### config.mk
export PLATFORM = ihp-sg13g2
export DESIGN_NAME = button_event_decoder_flat
export DESIGN_NICKNAME = d
export VERILOG_FILES = /design/src/rtl/button_event_decoder_pkg.sv /design/src/rtl/button_event_decoder_if.sv /design/src/rtl/button_event_decoder_interval.sv /design/src/rtl/button_event_decoder.sv /design/src/flat_wrapper.sv
export SDC_FILE = /design/constraint.sdc
export NUM_CORES = 1
export LEC_CHECK = 0
export BUFFER_PORTS_ARGS = -buffer_cell sg13g2_buf_2
export CORE_MARGIN = 20
export CORE_UTILIZATION = 40
export CTS_BUF_LIST = sg13g2_buf_16
export DETAILED_ROUTE_END_ITERATION = 12
export PLACE_DENSITY = 0.57
export RECOVER_POWER = 100
export SETUP_SLACK_MARGIN = 0.15
export SYNTH_ARGS = -nofsm -noshare
export SYNTH_HDL_FRONTEND = slang
export SYNTH_SLANG_ARGS = --single-unit
### constraint.sdc
create_clock -name i_CLK -period 1.73 [get_ports i_CLK]
set_input_delay 0.173 -clock i_CLK [delete_from_list [all_inputs] [get_ports i_CLK]]
set_output_delay 0.173 -clock i_CLK [all_outputs]
set_load 0.01 [all_outputs]
### src/rtl/button_event_decoder_pkg.sv
// Shared definitions for the button event decoder: state encoding and
// default timing constants (kept in line with the debouncer timing).
package button_event_decoder_pkg;

  // FSM state encoding; 2'd3 is unused and recovers to ST_IDLE.
  typedef enum logic [1:0] {
    ST_IDLE    = 2'd0,
    ST_PRESSED = 2'd1,
    ST_HELD    = 2'd2
  } state_t;

  // Default timing at 50 MHz: 1 s to long-press, 200 ms between repeats.
  localparam int LONG_CYCLES_DEF   = 50_000_000;
  localparam int REPEAT_CYCLES_DEF = 10_000_000;
  localparam int CNT_W_DEF         = 26;

endpackage : button_event_decoder_pkg

### src/rtl/button_event_decoder_if.sv
// Button line and decoded event outputs, bundled for the decoder port list.
// slave: the decoder itself. master: whoever drives the button level and
// consumes the events.
interface button_event_decoder_if;

  logic i_Data;     // debounced level, 1 = released, 0 = pressed
  logic o_Press;    // one-cycle pulse on press
  logic o_Release;  // one-cycle pulse on release
  logic o_Long;     // one-cycle pulse when long-press is reached
  logic o_Repeat;   // one-cycle pulse per auto-repeat while held
  logic o_Held;     // level, high while in the long-press held state

  modport slave (
    input  i_Data,
    output o_Press,
    output o_Release,
    output o_Long,
    output o_Repeat,
    output o_Held
  );

  modport master (
    output i_Data,
    input  o_Press,
    input  o_Release,
    input  o_Long,
    input  o_Repeat,
    input  o_Held
  );

endinterface : button_event_decoder_if

### src/rtl/button_event_decoder_interval.sv
// Interval counter: clearable, enabled up-counter with an equality compare
// against a terminal value supplied by the caller. The caller clears it on
// every threshold and state change, so it never needs to wrap.
module interval_counter #(
  parameter int CNT_W = 4
) (
  input  logic             i_CLK,
  input  logic             i_RSTn,
  input  logic             clr,
  input  logic             en,
  input  logic [CNT_W-1:0] terminal,
  output logic             at_terminal
);

  logic [CNT_W-1:0] cnt_reg;

  // Count register: clear has priority over enable.
  always_ff @(posedge i_CLK or negedge i_RSTn) begin
    if (!i_RSTn) begin
      cnt_reg <= '0;
    end else if (clr) begin
      cnt_reg <= '0;
    end else if (en) begin
      cnt_reg <= cnt_reg + CNT_W'(1);
    end
  end

  assign at_terminal = (cnt_reg == terminal);

endmodule : interval_counter

### src/rtl/button_event_decoder.sv
// Button event decoder: turns a debounced active-low button level into
// single-cycle press / release / long-press / auto-repeat pulses plus a
// held level. All outputs are registered; at most one pulse per cycle.
module button_event_decoder
  import button_event_decoder_pkg::*;
#(
  parameter int LONG_CYCLES   = LONG_CYCLES_DEF,    // >= 2
  parameter int REPEAT_CYCLES = REPEAT_CYCLES_DEF,  // >= 1
  parameter int CNT_W         = CNT_W_DEF
) (
  input  logic                   i_CLK,
  input  logic                   i_RSTn,
  button_event_decoder_if.slave  bus
);

  // The counter starts at 0 on the cycle after the entering edge, so the
  // threshold edge sees a count of N-1.
  localparam logic [CNT_W-1:0] LONG_TERM   = CNT_W'(LONG_CYCLES - 1);
  localparam logic [CNT_W-1:0] REPEAT_TERM = CNT_W'(REPEAT_CYCLES - 1);

  state_t state_reg, state_next;

  logic press_reg,   press_next;
  logic release_reg, release_next;
  logic long_reg,    long_next;
  logic repeat_reg,  repeat_next;
  logic held_reg,    held_next;

  logic             cnt_clr;
  logic             cnt_en;
  logic [CNT_W-1:0] cnt_terminal;
  logic             cnt_at_terminal;

  interval_counter #(
    .CNT_W (CNT_W)
  ) u_interval (
    .i_CLK       (i_CLK),
    .i_RSTn      (i_RSTn),
    .clr         (cnt_clr),
    .en          (cnt_en),
    .terminal    (cnt_terminal),
    .at_terminal (cnt_at_terminal)
  );

  // State and output registers; reset forces everything quiet immediately.
  always_ff @(posedge i_CLK or negedge i_RSTn) begin
    if (!i_RSTn) begin
      state_reg   <= ST_IDLE;
      press_reg   <= 1'b0;
      release_reg <= 1'b0;
      long_reg    <= 1'b0;
      repeat_reg  <= 1'b0;
      held_reg    <= 1'b0;
    end else begin
      state_reg   <= state_next;
      press_reg   <= press_next;
      release_reg <= release_next;
      long_reg    <= long_next;
      repeat_reg  <= repeat_next;
      held_reg    <= held_next;
    end
  end

  // Next state, next outputs and counter control; release beats thresholds.
  always_comb begin
    state_next   = state_reg;
    press_next   = 1'b0;
    release_next = 1'b0;
    long_next    = 1'b0;
    repeat_next  = 1'b0;
    cnt_clr      = 1'b0;
    cnt_en       = 1'b0;
    cnt_terminal = LONG_TERM;

    case (state_reg)
      ST_IDLE: begin
        cnt_clr = 1'b1;
        if (!bus.i_Data) begin
          state_next = ST_PRESSED;
          press_next = 1'b1;
        end
      end

      ST_PRESSED: begin
        cnt_terminal = LONG_TERM;
        if (bus.i_Data) begin
          state_next   = ST_IDLE;
          release_next = 1'b1;
          cnt_clr      = 1'b1;
        end else if (cnt_at_terminal) begin
          state_next = ST_HELD;
          long_next  = 1'b1;
          cnt_clr    = 1'b1;
        end else begin
          cnt_en = 1'b1;
        end
      end

      ST_HELD: begin
        cnt_terminal = REPEAT_TERM;
        if (bus.i_Data) begin
          state_next   = ST_IDLE;
          release_next = 1'b1;
          cnt_clr      = 1'b1;
        end else if (cnt_at_terminal) begin
          repeat_next = 1'b1;
          cnt_clr     = 1'b1;
        end else begin
          cnt_en = 1'b1;
        end
      end

      default: begin
        state_next = ST_IDLE;
        cnt_clr    = 1'b1;
      end
    endcase

    held_next = (state_next == ST_HELD);
  end

  assign bus.o_Press   = press_reg;
  assign bus.o_Release = release_reg;
  assign bus.o_Long    = long_reg;
  assign bus.o_Repeat  = repeat_reg;
  assign bus.o_Held    = held_reg;

endmodule : button_event_decoder

### src/flat_wrapper.sv
// flat-port wrapper written by rule: the top's interface ports become plain ports
module button_event_decoder_flat import button_event_decoder_pkg::*;
#(
  parameter int LONG_CYCLES   = LONG_CYCLES_DEF,           
  parameter int REPEAT_CYCLES = REPEAT_CYCLES_DEF,         
  parameter int CNT_W         = CNT_W_DEF
)
  (i_CLK, i_RSTn, bus_i_Data, bus_o_Press, bus_o_Release, bus_o_Long, bus_o_Repeat, bus_o_Held);
  button_event_decoder_if bus_i ();
  input  logic i_CLK;
  input  logic i_RSTn;
  input wire logic [$bits(bus_i.i_Data)-1:0] bus_i_Data;
  output wire logic [$bits(bus_i.o_Press)-1:0] bus_o_Press;
  output wire logic [$bits(bus_i.o_Release)-1:0] bus_o_Release;
  output wire logic [$bits(bus_i.o_Long)-1:0] bus_o_Long;
  output wire logic [$bits(bus_i.o_Repeat)-1:0] bus_o_Repeat;
  output wire logic [$bits(bus_i.o_Held)-1:0] bus_o_Held;
  assign bus_i.i_Data = bus_i_Data;
  assign bus_o_Press = bus_i.o_Press;
  assign bus_o_Release = bus_i.o_Release;
  assign bus_o_Long = bus_i.o_Long;
  assign bus_o_Repeat = bus_i.o_Repeat;
  assign bus_o_Held = bus_i.o_Held;
  button_event_decoder #(.LONG_CYCLES(LONG_CYCLES), .REPEAT_CYCLES(REPEAT_CYCLES), .CNT_W(CNT_W)) u_core (.i_CLK(i_CLK), .i_RSTn(i_RSTn), .bus(bus_i));
endmodule
==> impl_metrics.xml, run 1 <==
<?xml version="1.0" encoding="UTF-8"?>
<metrics>
  <group name="detailed_routing">
    <metric name="drt-total-wl" unit="um">4290</metric>
    <metric name="drt-metal2-wl" unit="um">2200</metric>
    <metric name="final_routed_drc_violation_total" unit="">0</metric>
    <metric name="vias_per_cell" unit="">6.25</metric>
    <metric name="antenna_left" unit="">0</metric>
    <metric name="routed_length_per_placed_instance" unit="um">23.1</metric>
    <metric name="starting_drt_drc_count" unit="">65</metric>
    <metric name="detailroute.wirelength.metal4" unit="um">109</metric>
    <metric name="detailedRoute.firstPassIterationCount" unit="">4</metric>
    <metric name="dr_total_vias" unit="">1162</metric>
    <metric name="routed-wl-metal3" unit="um">1990</metric>
  </group>
  <group name="cells_and_area">
    <metric name="nNetsFinal" unit="">191</metric>
    <metric name="largest_register_ff_count" unit="">26</metric>
    <metric name="synthToLayoutAreaGrowth" unit="%">16.0</metric>
    <metric name="antennaDiodeCount" unit="">0</metric>
    <metric name="layoutNonFillerInstCount" unit="">186</metric>
    <metric name="multi_input_area" unit="sq um">1280</metric>
    <metric name="post_route_cells_drive_above_1_share" unit="%">6.99</metric>
    <metric name="fillers" unit="">385</metric>
    <metric name="finish.instance_area" unit="sq um">3390</metric>
    <metric name="regArea" unit="sq um">1570</metric>
  </group>
  <group name="critical_path">
    <metric name="crit_path_max_delay_cell_type" unit="">nand4_1</metric>
    <metric name="rr_endpoint" unit="">u_core.u_interval.cnt_reg[25]</metric>
    <metric name="critical-path-max-stage-delay" unit="ns">0.29</metric>
    <metric name="number_of_buffers_and_inverters_on_the_critical_path" unit="">1</metric>
    <metric name="critical_path.cell_chain" unit="">nand4_1 &gt; nor2_1 &gt; nand3_1 &gt; o21ai_1 &gt; buf_1 &gt; nor2_1</metric>
    <metric name="library_cell_appearing_most_often_on_the_critical_path" unit="">nor2_1</metric>
    <metric name="timing.critical_path.max_delay_family" unit="">simple AND/OR/NAND/NOR gates</metric>
    <metric name="reg2reg_setup_slack" unit="ns">0.33</metric>
    <metric name="worstRegToRegCells" unit="">6</metric>
    <metric name="worstPathMaxFanout" unit="">8</metric>
    <metric name="worstPathRequired" unit="ns">1.76</metric>
    <metric name="arrival_time_at_the_worst_endpoint" unit="ns">1.44</metric>
    <metric name="timing.critical_path.to_type" unit="">register</metric>
    <metric name="timing.setup.critical_path_class" unit="">reg2reg</metric>
    <metric name="critical_path.reg2reg.startpoint" unit="">u_core.u_interval.cnt_reg[0]</metric>
    <metric name="timing.critical_path.from_type" unit="">register</metric>
  </group>
  <group name="hold_path">
    <metric name="worstHoldPathType" unit="">in2reg</metric>
    <metric name="hold_path_startpoint" unit="">bus_i_Data</metric>
    <metric name="min_path_cells" unit="">2</metric>
    <metric name="hold_end" unit="">u_core.bus.o_Held</metric>
  </group>
  <group name="synthesis">
    <metric name="synth-seq-cells" unit="">32</metric>
    <metric name="synth_area_leaders" unit="">dfrbpq_1 54%, xor2_1 8.5%, nor2_1 7.2%</metric>
    <metric name="most_common_cell_in_the_netlist" unit="">dfrbpq_1</metric>
    <metric name="post_synthesis_net_count" unit="">167</metric>
    <metric name="syn-mean-instance-area" unit="sq um">17.8</metric>
    <metric name="synth_area" unit="sq um">2920</metric>
    <metric name="syn-instance-count" unit="">164</metric>
    <metric name="yosys_most_used_dff" unit="">dfrbpq_1</metric>
    <metric name="post_synth_num_cell_types" unit="">22</metric>
    <metric name="synth_sequential_area_ratio" unit="%">53.7</metric>
    <metric name="synth_commonest_cells" unit="">32 x dfrbpq_1, 29 x nor2_1, 17 x xor2_1</metric>
    <metric name="netlist.area_leader.share" unit="%">53.7</metric>
    <metric name="yosys_warnings" unit="">1</metric>
    <metric name="synthDominantAreaCellType" unit="">dfrbpq_1</metric>
  </group>
  <group name="pwr">
    <metric name="power_per_cell_area" unit="nW/um^2">603</metric>
    <metric name="max_rail_drop_vdd" unit="mV">4.40</metric>
    <metric name="cellLeakagePower" unit="nW">227</metric>
  </group>
  <group name="clocking">
    <metric name="tritoncts.num_buffers" unit="">9</metric>
    <metric name="htree_levels" unit="">3</metric>
    <metric name="clockBufferDepth" unit="">2</metric>
    <metric name="count_of_buffers_added_by_post_cts_timing_repair_for_setup" unit="">0</metric>
    <metric name="clkTransAtPathRegs" unit="ns">0.02</metric>
    <metric name="worstSkewPairLatency" unit="ns">0.16</metric>
    <metric name="clkSinkCount" unit="">32</metric>
    <metric name="tritoncts" unit="">built</metric>
    <metric name="clk_root_buffer_cell" unit="">buf_16</metric>
    <metric name="cts_resized" unit="">0</metric>
    <metric name="postCtsHoldBufs" unit="">0</metric>
  </group>
  <group name="timing">
    <metric name="fanout_violations" unit="">0</metric>
    <metric name="achievable-frequency" unit="GHz">0.713</metric>
    <metric name="worst_slew_margin_rel" unit="%">86.1</metric>
    <metric name="rsz0062_at_grt" unit="">no</metric>
    <metric name="finalMaxSlewViolations" unit="">0</metric>
    <metric name="period_minus_slack" unit="ns">1.40</metric>
    <metric name="finalClockSkew" unit="ns">0.00105</metric>
    <metric name="setup_violations" unit="">0</metric>
    <metric name="fin_crit_sh" unit="%">81.1</metric>
    <metric name="max_slew.worst_pin.slew" unit="ns">0.348</metric>
    <metric name="final_hold_viol_count" unit="">0</metric>
    <metric name="setup_total_negative_slack" unit="ns">0</metric>
  </group>
  <group name="place">
    <metric name="place.detailed.hpwl" unit="um">3200</metric>
    <metric name="placedInstanceArea" unit="sq um">2990</metric>
    <metric name="io_buffers" unit="">7</metric>
    <metric name="dp_cells" unit="">177</metric>
    <metric name="finalWeightedCongestion" unit="">0.467</metric>
  </group>
  <group name="outcome">
    <metric name="result_of_the_run" unit="">completed</metric>
  </group>
  <group name="floorplanning">
    <metric name="die_x" unit="um">125</metric>
    <metric name="nWellTaps" unit="">0</metric>
    <metric name="design.portCount" unit="">8</metric>
    <metric name="die_h" unit="um">125</metric>
    <metric name="row_count" unit="">21</metric>
    <metric name="core_area" unit="sq um">6740</metric>
    <metric name="starting_density_of_the_core" unit="%">43.3</metric>
    <metric name="die_area" unit="sq um">15700</metric>
  </group>
  <group name="grt">
    <metric name="number_of_global_route_vias_before_repair" unit="">1173</metric>
    <metric name="grt.overflow.total" unit="">0</metric>
    <metric name="grt_max_degree" unit="">9</metric>
    <metric name="groute.usage.overall" unit="%">4.18</metric>
    <metric name="grt_antenna_before_repair" unit="">0</metric>
    <metric name="grt_first_pass_wirelength" unit="um">7080</metric>
  </group>
  <group name="flow_run">
    <metric name="max_cap_viol_count" unit="">0</metric>
  </group>
</metrics>
cell type report:
cell class / count / area share [%]
repair buffers: 15 / 3.27
flip-flops and latches: 32 / 46.3
multi-input cells: 126 / 37.8
inverters: 4 / 0.643
clock buffers: 9 / 12.1
routing by layer:
metal | part of all wire (%) | global-route usage [%]
Metal4 | 2.5 | 0
Metal2 | 51 | 10.5
Metal5 | 0 | 0
Metal3 | 46 | 6.71
layout by cell type (no fill, tap or decap), drive strengths merged:
| master | instances |
|---|---|
| dfrbpq | 32 |
| nor2 | 30 |
| buf | 24 |
| xor2 | 17 |
| nand3 | 12 |
| nand2 | 11 |
| a21oi | 7 |
| xnor2 | 7 |
| nor4 | 7 |
| nor2b | 6 |
| and2 | 5 |
| nand4 | 5 |
| nor3 | 4 |
| nand2b | 4 |
| inv | 4 |
| and4 | 4 |
| o21ai | 3 |
| nand3b | 2 |
| or4 | 1 |
| or2 | 1 |
worst max path at each step:
stage | startpoint | endpoint | slack, ns | cells after the start
finish | u_core.u_interval.cnt_reg[0] | u_core.u_interval.cnt_reg[25] | 0.33 | 6
global route | u_core.u_interval.cnt_reg[0] | u_core.u_interval.cnt_reg[20] | 0.18 | 6
CTS | u_core.u_interval.cnt_reg[0] | u_core.u_interval.cnt_reg[17] | 0.32 | 5
detailed placement | u_core.u_interval.cnt_reg[0] | u_core.u_interval.cnt_reg[17] | 0.33 | 5
global placement | u_core.u_interval.cnt_reg[0] | u_core.u_interval.cnt_reg[16] | 0.35 | 5
floorplan | u_core.u_interval.cnt_reg[0] | u_core.u_interval.cnt_reg[13] | 0.43 | 6
cells by family (layout without fill, tap and decap cells):
| logic type | Yosys count | in the layout | synth area share, % |
|---|---|---|---|
| AND/OR/NAND/NOR | 92 | 92 | 28.9 |
| flip-flops | 32 | 32 | 53.7 |
| XOR/XNOR | 24 | 24 | 11.9 |
| AO/OA/AOI/OAI | 10 | 10 | 3.11 |
| buffers and inverters | 6 | 28 | 2.36 |
power by group:
part / total [mW] / switching (mW) / internal, mW
Clock: 1.01 / 0.253 / 0.753
Combinational: 0.0270 / 0.0191 / 0.00785
Sequential: 1.01 / 0.00276 / 1.01
Total: 2.04 / 0.275 / 1.77
through the flow:
stage	power, mW	utilization [%]	hold WS (ns)	setup slack [ns]
floorplan	1.03	-	0.226	0.428
global placement	1.05	44.4	0.299	0.351
detailed placement	1.05	44.4	0.304	0.331
CTS	2.06	50.4	0.166	0.317
global route	2.08	50.2	0.170	0.175
finish	2.04	50.2	0.175	0.327
Note: power is estimated with default switching activity, not from simulation.
==> run 2: changes to the inputs <==
Settings changed: ABC_AREA set to 1, PLACE_DENSITY 0.57 to 0.59.
Clock period 1.73 ns to 1.2 ns, I/O delays scaled along.
==> run 2 against run 1 <==
- the run now ends with setup timing unresolved
- clock-buffer cell count unchanged
- non-clock buffer count increased by 90
- sequential share of layout area decreased by 9.1 points
- first-iteration DRC count increased by 60%
- global-route usage increased by 1.7 points
- worst setup slack got worse by 0.85 ns
- largest power group is now the clock network
==> impl_metrics.xml, run 2 <==
<?xml version="1.0" encoding="UTF-8"?>
<metrics>
  <group name="timing">
    <metric name="finalMaxSlewViolations" unit="">0</metric>
    <metric name="setup_total_negative_slack" unit="ns">-6.23</metric>
    <metric name="rsz0062_at_grt" unit="">yes</metric>
    <metric name="worst_hold_slack" unit="ns">0.177</metric>
    <metric name="fanout_violations" unit="">0</metric>
    <metric name="max_slew.worst_pin.slew" unit="ns">0.250</metric>
    <metric name="final_hold_viol_count" unit="">0</metric>
    <metric name="post-route-worst-setup-slack" unit="ns">-0.527</metric>
    <metric name="setup_violations" unit="">29</metric>
    <metric name="finalClockSkew" unit="ns">0.00178</metric>
    <metric name="fin_crit_sh" unit="%">144</metric>
    <metric name="worst_slew_margin_rel" unit="%">90.0</metric>
    <metric name="achievable-frequency" unit="GHz">0.579</metric>
    <metric name="period_minus_slack" unit="ns">1.73</metric>
  </group>
  <group name="pwr">
    <metric name="combPwrFrac" unit="%">2.3</metric>
    <metric name="power_per_cell_area" unit="nW/um^2">713</metric>
    <metric name="clockPowerShare" unit="%">49.5</metric>
    <metric name="p_switching" unit="mW">0.432</metric>
    <metric name="p_int" unit="mW">2.59</metric>
    <metric name="power.share.switching" unit="%">14.3</metric>
    <metric name="cellLeakagePower" unit="nW">148</metric>
    <metric name="pwr-share-seq" unit="%">48.3</metric>
    <metric name="max_rail_drop_vdd" unit="mV">4.98</metric>
  </group>
  <group name="hold_path">
    <metric name="min_path_cells" unit="">4</metric>
    <metric name="hold_path_startpoint" unit="">bus_i_Data</metric>
    <metric name="worstHoldPathType" unit="">in2reg</metric>
    <metric name="hold_end" unit="">u_core.u_interval.cnt_reg[6]</metric>
  </group>
  <group name="synthesis">
    <metric name="netlist.area_leader.share" unit="%">58.8</metric>
    <metric name="post_synth_num_cell_types" unit="">17</metric>
    <metric name="synth.area.mux_share" unit="%">0</metric>
    <metric name="syn-instance-count" unit="">167</metric>
    <metric name="most_common_cell_in_the_netlist" unit="">dfrbpq_1</metric>
    <metric name="yosys_most_used_dff" unit="">dfrbpq_1</metric>
    <metric name="synth-compound-area-share" unit="%">3.74</metric>
    <metric name="yosys_warnings" unit="">1</metric>
    <metric name="combinational_family_with_the_most_area_after_synthesis" unit="">simple AND/OR/NAND/NOR gates</metric>
    <metric name="synth-seq-cells" unit="">32</metric>
    <metric name="synthXorXnorAreaFrac" unit="%">0.544</metric>
    <metric name="synth_sequential_area_ratio" unit="%">58.8</metric>
    <metric name="synthDominantAreaCellType" unit="">dfrbpq_1</metric>
    <metric name="synth_area" unit="sq um">2670</metric>
    <metric name="syn-mean-instance-area" unit="sq um">16.0</metric>
    <metric name="synth_area_leaders" unit="">dfrbpq_1 59%, nor2_1 8.4%, nor3_1 7.8%</metric>
    <metric name="synth_commonest_cells" unit="">32 x dfrbpq_1, 31 x nor2_1, 27 x inv_1</metric>
    <metric name="synth-simple-area-share" unit="%">31.2</metric>
    <metric name="post_synthesis_net_count" unit="">170</metric>
  </group>
  <group name="place">
    <metric name="io_buffers" unit="">7</metric>
    <metric name="preCtsSetupSlack" unit="ns">-0.387</metric>
    <metric name="place.detailed.hpwl" unit="um">3930</metric>
    <metric name="finalWeightedCongestion" unit="">0.463</metric>
  </group>
  <group name="critical_path">
    <metric name="timing.critical_path.to_type" unit="">register</metric>
    <metric name="rr_endpoint" unit="">u_core.u_interval.cnt_reg[24]</metric>
    <metric name="reg2reg_setup_slack" unit="ns">-0.53</metric>
    <metric name="arrival_time_at_the_worst_endpoint" unit="ns">1.77</metric>
    <metric name="critical-path-max-stage-delay" unit="ns">0.19</metric>
    <metric name="timing.setup.critical_path_class" unit="">reg2reg</metric>
    <metric name="timing.critical_path.from_type" unit="">register</metric>
    <metric name="critical_path.cell_chain" unit="">nand2_2 &gt; nor3_2 &gt; nand4_1 &gt; nor3_2 &gt; nand3_1 &gt; nor3_2 &gt; nand3_1 &gt; nor3_2 &gt; buf_2 &gt; nand2_2 &gt; a21oi_2 &gt; and2_1</metric>
    <metric name="worstPathMaxFanout" unit="">3</metric>
    <metric name="library_cell_appearing_most_often_on_the_critical_path" unit="">nor3_2</metric>
    <metric name="timing.critical_path.max_delay_family" unit="">simple AND/OR/NAND/NOR gates</metric>
    <metric name="number_of_buffers_and_inverters_on_the_critical_path" unit="">1</metric>
    <metric name="worstRegToRegCells" unit="">12</metric>
    <metric name="worstPathRequired" unit="ns">1.24</metric>
    <metric name="crit_path_max_delay_cell_type" unit="">nor3_2</metric>
    <metric name="critical_path.reg2reg.startpoint" unit="">u_core.u_interval.cnt_reg[1]</metric>
  </group>
  <group name="floorplanning">
    <metric name="die_area" unit="sq um">14800</metric>
    <metric name="row_count" unit="">20</metric>
    <metric name="starting_density_of_the_core" unit="%">43.5</metric>
    <metric name="design.portCount" unit="">8</metric>
    <metric name="die_h" unit="um">122</metric>
    <metric name="nWellTaps" unit="">0</metric>
    <metric name="die_x" unit="um">122</metric>
    <metric name="core_area" unit="sq um">6130</metric>
  </group>
  <group name="cells_and_area">
    <metric name="nNetsFinal" unit="">285</metric>
    <metric name="fillers" unit="">295</metric>
    <metric name="layout.cells.most_common" unit="">buf_1</metric>
    <metric name="largest_register_ff_count" unit="">26</metric>
    <metric name="antennaDiodeCount" unit="">0</metric>
    <metric name="synthToLayoutAreaGrowth" unit="%">58.8</metric>
    <metric name="multi_input_area" unit="sq um">1140</metric>
    <metric name="post_route_cells_drive_above_1_share" unit="%">29.3</metric>
    <metric name="regArea" unit="sq um">1570</metric>
    <metric name="layout.cells.most_common_list" unit="">84 x buf_1, 28 x dfrbpq_1, 25 x inv_1</metric>
  </group>
  <group name="grt">
    <metric name="groute.usage.overall" unit="%">5.88</metric>
    <metric name="grt.overflow.total" unit="">0</metric>
    <metric name="grt_first_pass_wirelength" unit="um">9310</metric>
    <metric name="number_of_global_route_vias_before_repair" unit="">1525</metric>
    <metric name="grt_max_degree" unit="">9</metric>
    <metric name="grt_antenna_before_repair" unit="">0</metric>
  </group>
  <group name="clocking">
    <metric name="clk_root_buffer_cell" unit="">buf_16</metric>
    <metric name="clkTransAtPathRegs" unit="ns">0.02</metric>
    <metric name="clkSinkCount" unit="">32</metric>
    <metric name="htree_levels" unit="">3</metric>
    <metric name="clockBufferDepth" unit="">2</metric>
    <metric name="worstSkewPairLatency" unit="ns">0.16</metric>
    <metric name="tritoncts" unit="">built</metric>
    <metric name="tritoncts.num_buffers" unit="">9</metric>
  </group>
  <group name="outcome">
    <metric name="violations" unit="">setup timing</metric>
    <metric name="result_of_the_run" unit="">complete, but fails checks</metric>
  </group>
  <group name="detailed_routing">
    <metric name="drt-total-wl" unit="um">5960</metric>
    <metric name="routed_length_per_placed_instance" unit="um">20.8</metric>
    <metric name="vias_per_cell" unit="">5.38</metric>
    <metric name="dr_total_vias" unit="">1544</metric>
    <metric name="starting_drt_drc_count" unit="">104</metric>
    <metric name="final_routed_drc_violation_total" unit="">0</metric>
    <metric name="detailedRoute.firstPassIterationCount" unit="">4</metric>
    <metric name="antenna_left" unit="">0</metric>
  </group>
  <group name="flow_run">
    <metric name="max_cap_viol_count" unit="">0</metric>
  </group>
</metrics>
run 2: changes by cell type after synthesis, sizes merged, moves of 7 or more:
cell   previous run  this run
xnor2             7         0
xor2             17         1
inv               4        27
nand3            12         4
nor3              4        27
run 2: worst min-delay path: cells and delay by family:
| family | cells | cell delay [ns] |
|---|---|---|
| compound gates | 1 | 0.03 |
| buf+inv | 1 | 0.06 |
| simple gates | 2 | 0.09 |
run 2: kinds of logic (layout without fill, tap and decap cells):
group                     Yosys count  in the layout
AOI/OAI and AO/OA                  11             11
xor gates and xnor gates            1              1
buffers and inverters              28            148
DFF                                32             32
and+or+nand+nor                    95             95
run 2: final cells by class:
| type | instances | share of cell area (%) |
|---|---|---|
| Multi-Input combinational cell | 107 | 27.0 |
| Inverter | 27 | 4.11 |
| Sequential cell | 32 | 37.2 |
| Timing Repair Buffer | 105 | 21.1 |
| Clock buffer | 9 | 9.64 |
| Clock inverter | 7 | 0.900 |
run 2: worst max-delay path by stage:
| stage | start | to | slack (ns) | cells after the start |
|---|---|---|---|---|
| 4_1_cts | u_core.u_interval.cnt_reg[1] | u_core.u_interval.cnt_reg[24] | -0.37 | 11 |
| 3_5_place_dp | u_core.u_interval.cnt_reg[2] | u_core.u_interval.cnt_reg[24] | -0.39 | 11 |
| 2_1_floorplan | u_core.u_interval.cnt_reg[1] | u_core.u_interval.cnt_reg[25] | -0.45 | 12 |
| 5_1_grt | u_core.u_interval.cnt_reg[1] | u_core.u_interval.cnt_reg[24] | -0.65 | 12 |
| 6_report | u_core.u_interval.cnt_reg[1] | u_core.u_interval.cnt_reg[24] | -0.53 | 12 |
| 3_3_place_gp | u_core.u_interval.cnt_reg[1] | u_core.u_interval.cnt_reg[25] | -0.34 | 12 |
run 2: per-layer routing:
metal	routed length [um]	vias to the layer above	global-route usage (%)
Metal3	2190	53	8.12
Metal4	344	0	0
Metal1	-	808	-
Metal2	3420	683	16.4
Metal5	0	-	0
run 2: power groups by stage:
stage          clock [mW]  sequential [mW]  combinational (mW)
6_report             1.49             1.46              0.0686
5_1_grt              1.56             1.46              0.0751
4_1_cts              1.51             1.46              0.0562
3_5_place_dp            0             1.47              0.0485
3_3_place_gp            0             1.47              0.0467
2_1_floorplan           0             1.47              0.0133
run 2: repair_timing:
action	in CTS	in global routing
setup endpoints to repair	29	30
resized for setup	43	24
hold buffers	0	0
setup buffers	23	13
pin swaps	14	14
run 2: stage by stage:
stage / utilization, % / cell area [sq um] / instances / power, mW
2_1_floorplan: - / 2690 / 167 / 1.48
3_3_place_gp: 52.2 / 3200 / 235 / 1.51
3_5_place_dp: 52.2 / 3200 / 235 / 1.51
4_1_cts: 65.2 / 4000 / 274 / 3.03
5_1_grt: 69.1 / 4230 / 287 / 3.09
6_report: 69.1 / 4230 / 287 / 3.02
==> run 3: changes to the inputs <==
Settings changed: MAX_ROUTING_LAYER set to Metal4.
==> run 3 against run 2 <==
- register-to-register slack about the same
- first-iteration DRC count grew 1.9%
- the flow still finishes with violations (setup timing)
- critical endpoint unchanged
- die area unchanged
- largest cell class unchanged
- global-route usage up 2.3 points
- wire length is 0.24% higher
- total power is essentially flat
- clock skew hardly changed
==> impl_metrics.xml, run 3 (synthesis gave the netlist of run 2 again) <==
<?xml version="1.0" encoding="UTF-8"?>
<metrics>
  <group name="critical_path">
    <metric name="library_cell_appearing_most_often_on_the_critical_path" unit="">nor3_2</metric>
    <metric name="timing.critical_path.max_delay_family" unit="">simple AND/OR/NAND/NOR gates</metric>
    <metric name="worstPathMaxFanout" unit="">3</metric>
    <metric name="crit_path_max_delay_cell_type" unit="">nor3_2</metric>
    <metric name="timing.critical_path.from_type" unit="">register</metric>
    <metric name="timing.setup.critical_path_class" unit="">reg2reg</metric>
    <metric name="worstPathRequired" unit="ns">1.24</metric>
    <metric name="timing.critical_path.to_type" unit="">register</metric>
    <metric name="arrival_time_at_the_worst_endpoint" unit="ns">1.78</metric>
    <metric name="number_of_buffers_and_inverters_on_the_critical_path" unit="">1</metric>
    <metric name="critical-path-max-stage-delay" unit="ns">0.20</metric>
    <metric name="critical_path.cell_chain" unit="">nand2_2 &gt; nor3_2 &gt; nand4_1 &gt; nor3_2 &gt; nand3_1 &gt; nor3_2 &gt; nand3_1 &gt; nor3_2 &gt; buf_2 &gt; nand2_2 &gt; a21oi_2 &gt; and2_1</metric>
  </group>
  <group name="grt">
    <metric name="grt_first_pass_wirelength" unit="um">9350</metric>
    <metric name="grt_max_degree" unit="">9</metric>
    <metric name="number_of_global_route_vias_before_repair" unit="">1530</metric>
    <metric name="groute.usage.overall" unit="%">8.17</metric>
    <metric name="grt_antenna_before_repair" unit="">0</metric>
    <metric name="grt.overflow.total" unit="">0</metric>
  </group>
  <group name="detailed_routing">
    <metric name="starting_drt_drc_count" unit="">106</metric>
    <metric name="vias_per_cell" unit="">5.33</metric>
    <metric name="detailedRoute.firstPassIterationCount" unit="">4</metric>
    <metric name="routed_length_per_placed_instance" unit="um">20.8</metric>
    <metric name="dr_total_vias" unit="">1531</metric>
    <metric name="antenna_left" unit="">0</metric>
    <metric name="routed-wl-metal3" unit="um">2220</metric>
    <metric name="detailroute.wirelength.metal4" unit="um">372</metric>
    <metric name="final_routed_drc_violation_total" unit="">0</metric>
    <metric name="drt-total-wl" unit="um">5970</metric>
    <metric name="drt-metal2-wl" unit="um">3380</metric>
  </group>
  <group name="floorplanning">
    <metric name="starting_density_of_the_core" unit="%">43.5</metric>
    <metric name="core_area" unit="sq um">6130</metric>
    <metric name="die_x" unit="um">122</metric>
    <metric name="die_area" unit="sq um">14800</metric>
    <metric name="design.portCount" unit="">8</metric>
    <metric name="die_h" unit="um">122</metric>
    <metric name="row_count" unit="">20</metric>
    <metric name="nWellTaps" unit="">0</metric>
  </group>
  <group name="cells_and_area">
    <metric name="layout.cells.most_common_list" unit="">84 x buf_1, 28 x dfrbpq_1, 25 x inv_1</metric>
    <metric name="nNetsFinal" unit="">285</metric>
    <metric name="fillers" unit="">295</metric>
    <metric name="finish.utilization" unit="%">69.1</metric>
    <metric name="synthToLayoutAreaGrowth" unit="%">58.8</metric>
    <metric name="layout.cells.most_common" unit="">buf_1</metric>
    <metric name="finish.instance_area" unit="sq um">4230</metric>
    <metric name="post_route_cells_drive_above_1_share" unit="%">29.3</metric>
    <metric name="regArea" unit="sq um">1570</metric>
    <metric name="multi_input_area" unit="sq um">1140</metric>
    <metric name="largest_register_ff_count" unit="">26</metric>
    <metric name="antennaDiodeCount" unit="">0</metric>
  </group>
  <group name="timing">
    <metric name="rsz0062_at_grt" unit="">yes</metric>
    <metric name="worst_hold_slack" unit="ns">0.175</metric>
    <metric name="fanout_violations" unit="">0</metric>
    <metric name="final_hold_viol_count" unit="">0</metric>
    <metric name="fin_crit_sh" unit="%">145</metric>
    <metric name="finalMaxSlewViolations" unit="">0</metric>
    <metric name="post-route-worst-setup-slack" unit="ns">-0.535</metric>
    <metric name="worst_slew_margin_rel" unit="%">90.8</metric>
    <metric name="setup_violations" unit="">29</metric>
    <metric name="finalClockSkew" unit="ns">0.00185</metric>
    <metric name="max_slew.worst_pin.slew" unit="ns">0.231</metric>
    <metric name="period_minus_slack" unit="ns">1.74</metric>
    <metric name="achievable-frequency" unit="GHz">0.576</metric>
  </group>
  <group name="pwr">
    <metric name="cellLeakagePower" unit="nW">148</metric>
    <metric name="p_total" unit="mW">3.02</metric>
    <metric name="max_rail_drop_vdd" unit="mV">4.98</metric>
    <metric name="power_per_cell_area" unit="nW/um^2">713</metric>
  </group>
  <group name="place">
    <metric name="placedInstanceArea" unit="sq um">3200</metric>
    <metric name="io_buffers" unit="">7</metric>
    <metric name="finalWeightedCongestion" unit="">0.567</metric>
    <metric name="preCtsSetupSlack" unit="ns">-0.387</metric>
    <metric name="place.detailed.hpwl" unit="um">3930</metric>
  </group>
  <group name="hold_path">
    <metric name="worstHoldPathType" unit="">in2reg</metric>
  </group>
  <group name="clocking">
    <metric name="clkTransAtPathRegs" unit="ns">0.02</metric>
    <metric name="htree_levels" unit="">3</metric>
    <metric name="clkSinkCount" unit="">32</metric>
    <metric name="postCtsHoldBufs" unit="">0</metric>
    <metric name="tritoncts.num_buffers" unit="">9</metric>
    <metric name="tritoncts" unit="">built</metric>
    <metric name="clockBufferDepth" unit="">2</metric>
    <metric name="clk_root_buffer_cell" unit="">buf_16</metric>
    <metric name="worstSkewPairLatency" unit="ns">0.16</metric>
  </group>
  <group name="outcome">
    <metric name="violations" unit="">setup timing</metric>
    <metric name="result_of_the_run" unit="">complete, but fails checks</metric>
  </group>
  <group name="flow_run">
    <metric name="max_cap_viol_count" unit="">0</metric>
  </group>
</metrics>
-- run 3: cell counts in the layout (fill, tap and decap cells not counted) --
Identical to the previous run, type by type.
-- run 3: cell type report --
cell class	count	share of cell area (%)
multi-input cells	107	27.0
repair buffers	105	21.1
flip-flops and latches	32	37.2
clock inverters	7	0.900
inverters	27	4.11
clock buffers	9	9.64
-- run 3: what timing repair did --
item	CTS	global route
setup endpoints to repair	29	30
resized for setup	43	24
pin swaps	14	14
cloned	0	0
setup buffers	23	13
-- run 3: per-layer routing --
metal | vias up | share of wire [%] | global-route usage, %
Metal5 | - | 0 | -
Metal4 | 0 | 6.2 | 0
Metal3 | 52 | 37 | 8.12
Metal2 | 669 | 57 | 16.4
Metal1 | 810 | - | -
-- run 3: power breakdown --
group	total [mW]	switching (mW)	internal, mW
Combinational	0.0685	0.0408	0.0277
Clock	1.49	0.390	1.10
Sequential	1.46	0.00223	1.45
Total	3.02	0.433	2.59
-- run 3: per-stage QoR --
step | setup TNS [ns] | cells
final | -6.25 | 287
after global routing | -9.41 | 287
after CTS | -3.18 | 274
after detailed placement | -5.33 | 235
after global placement | -4.33 | 235
after floorplan | -4.72 | 167
-- run 3: worst paths after layout --
path | start | end | slack [ns] | cells past startpoint
worst min register to register | u_core.u_interval.cnt_reg[15] | u_core.u_interval.cnt_reg[15] | 0.32 | 2
worst min-delay path | bus_i_Data | u_core.u_interval.cnt_reg[6] | 0.17 | 4
worst max-delay path | u_core.u_interval.cnt_reg[1] | u_core.u_interval.cnt_reg[24] | -0.54 | 12
min in group asynchronous | i_RSTn | u_core.u_interval.cnt_reg[14] | 0.28 | 1
max in group asynchronous | i_RSTn | u_core.u_interval.cnt_reg[23] | 0.62 | 2
worst max register to register | u_core.u_interval.cnt_reg[1] | u_core.u_interval.cnt_reg[24] | -0.54 | 12
-- run 3: worst min-delay path, cell delays in order --
cell and delay, ns:
buf_2 0.06, nor2_1 0.05, nand2_1 0.04, a21oi_1 0.03
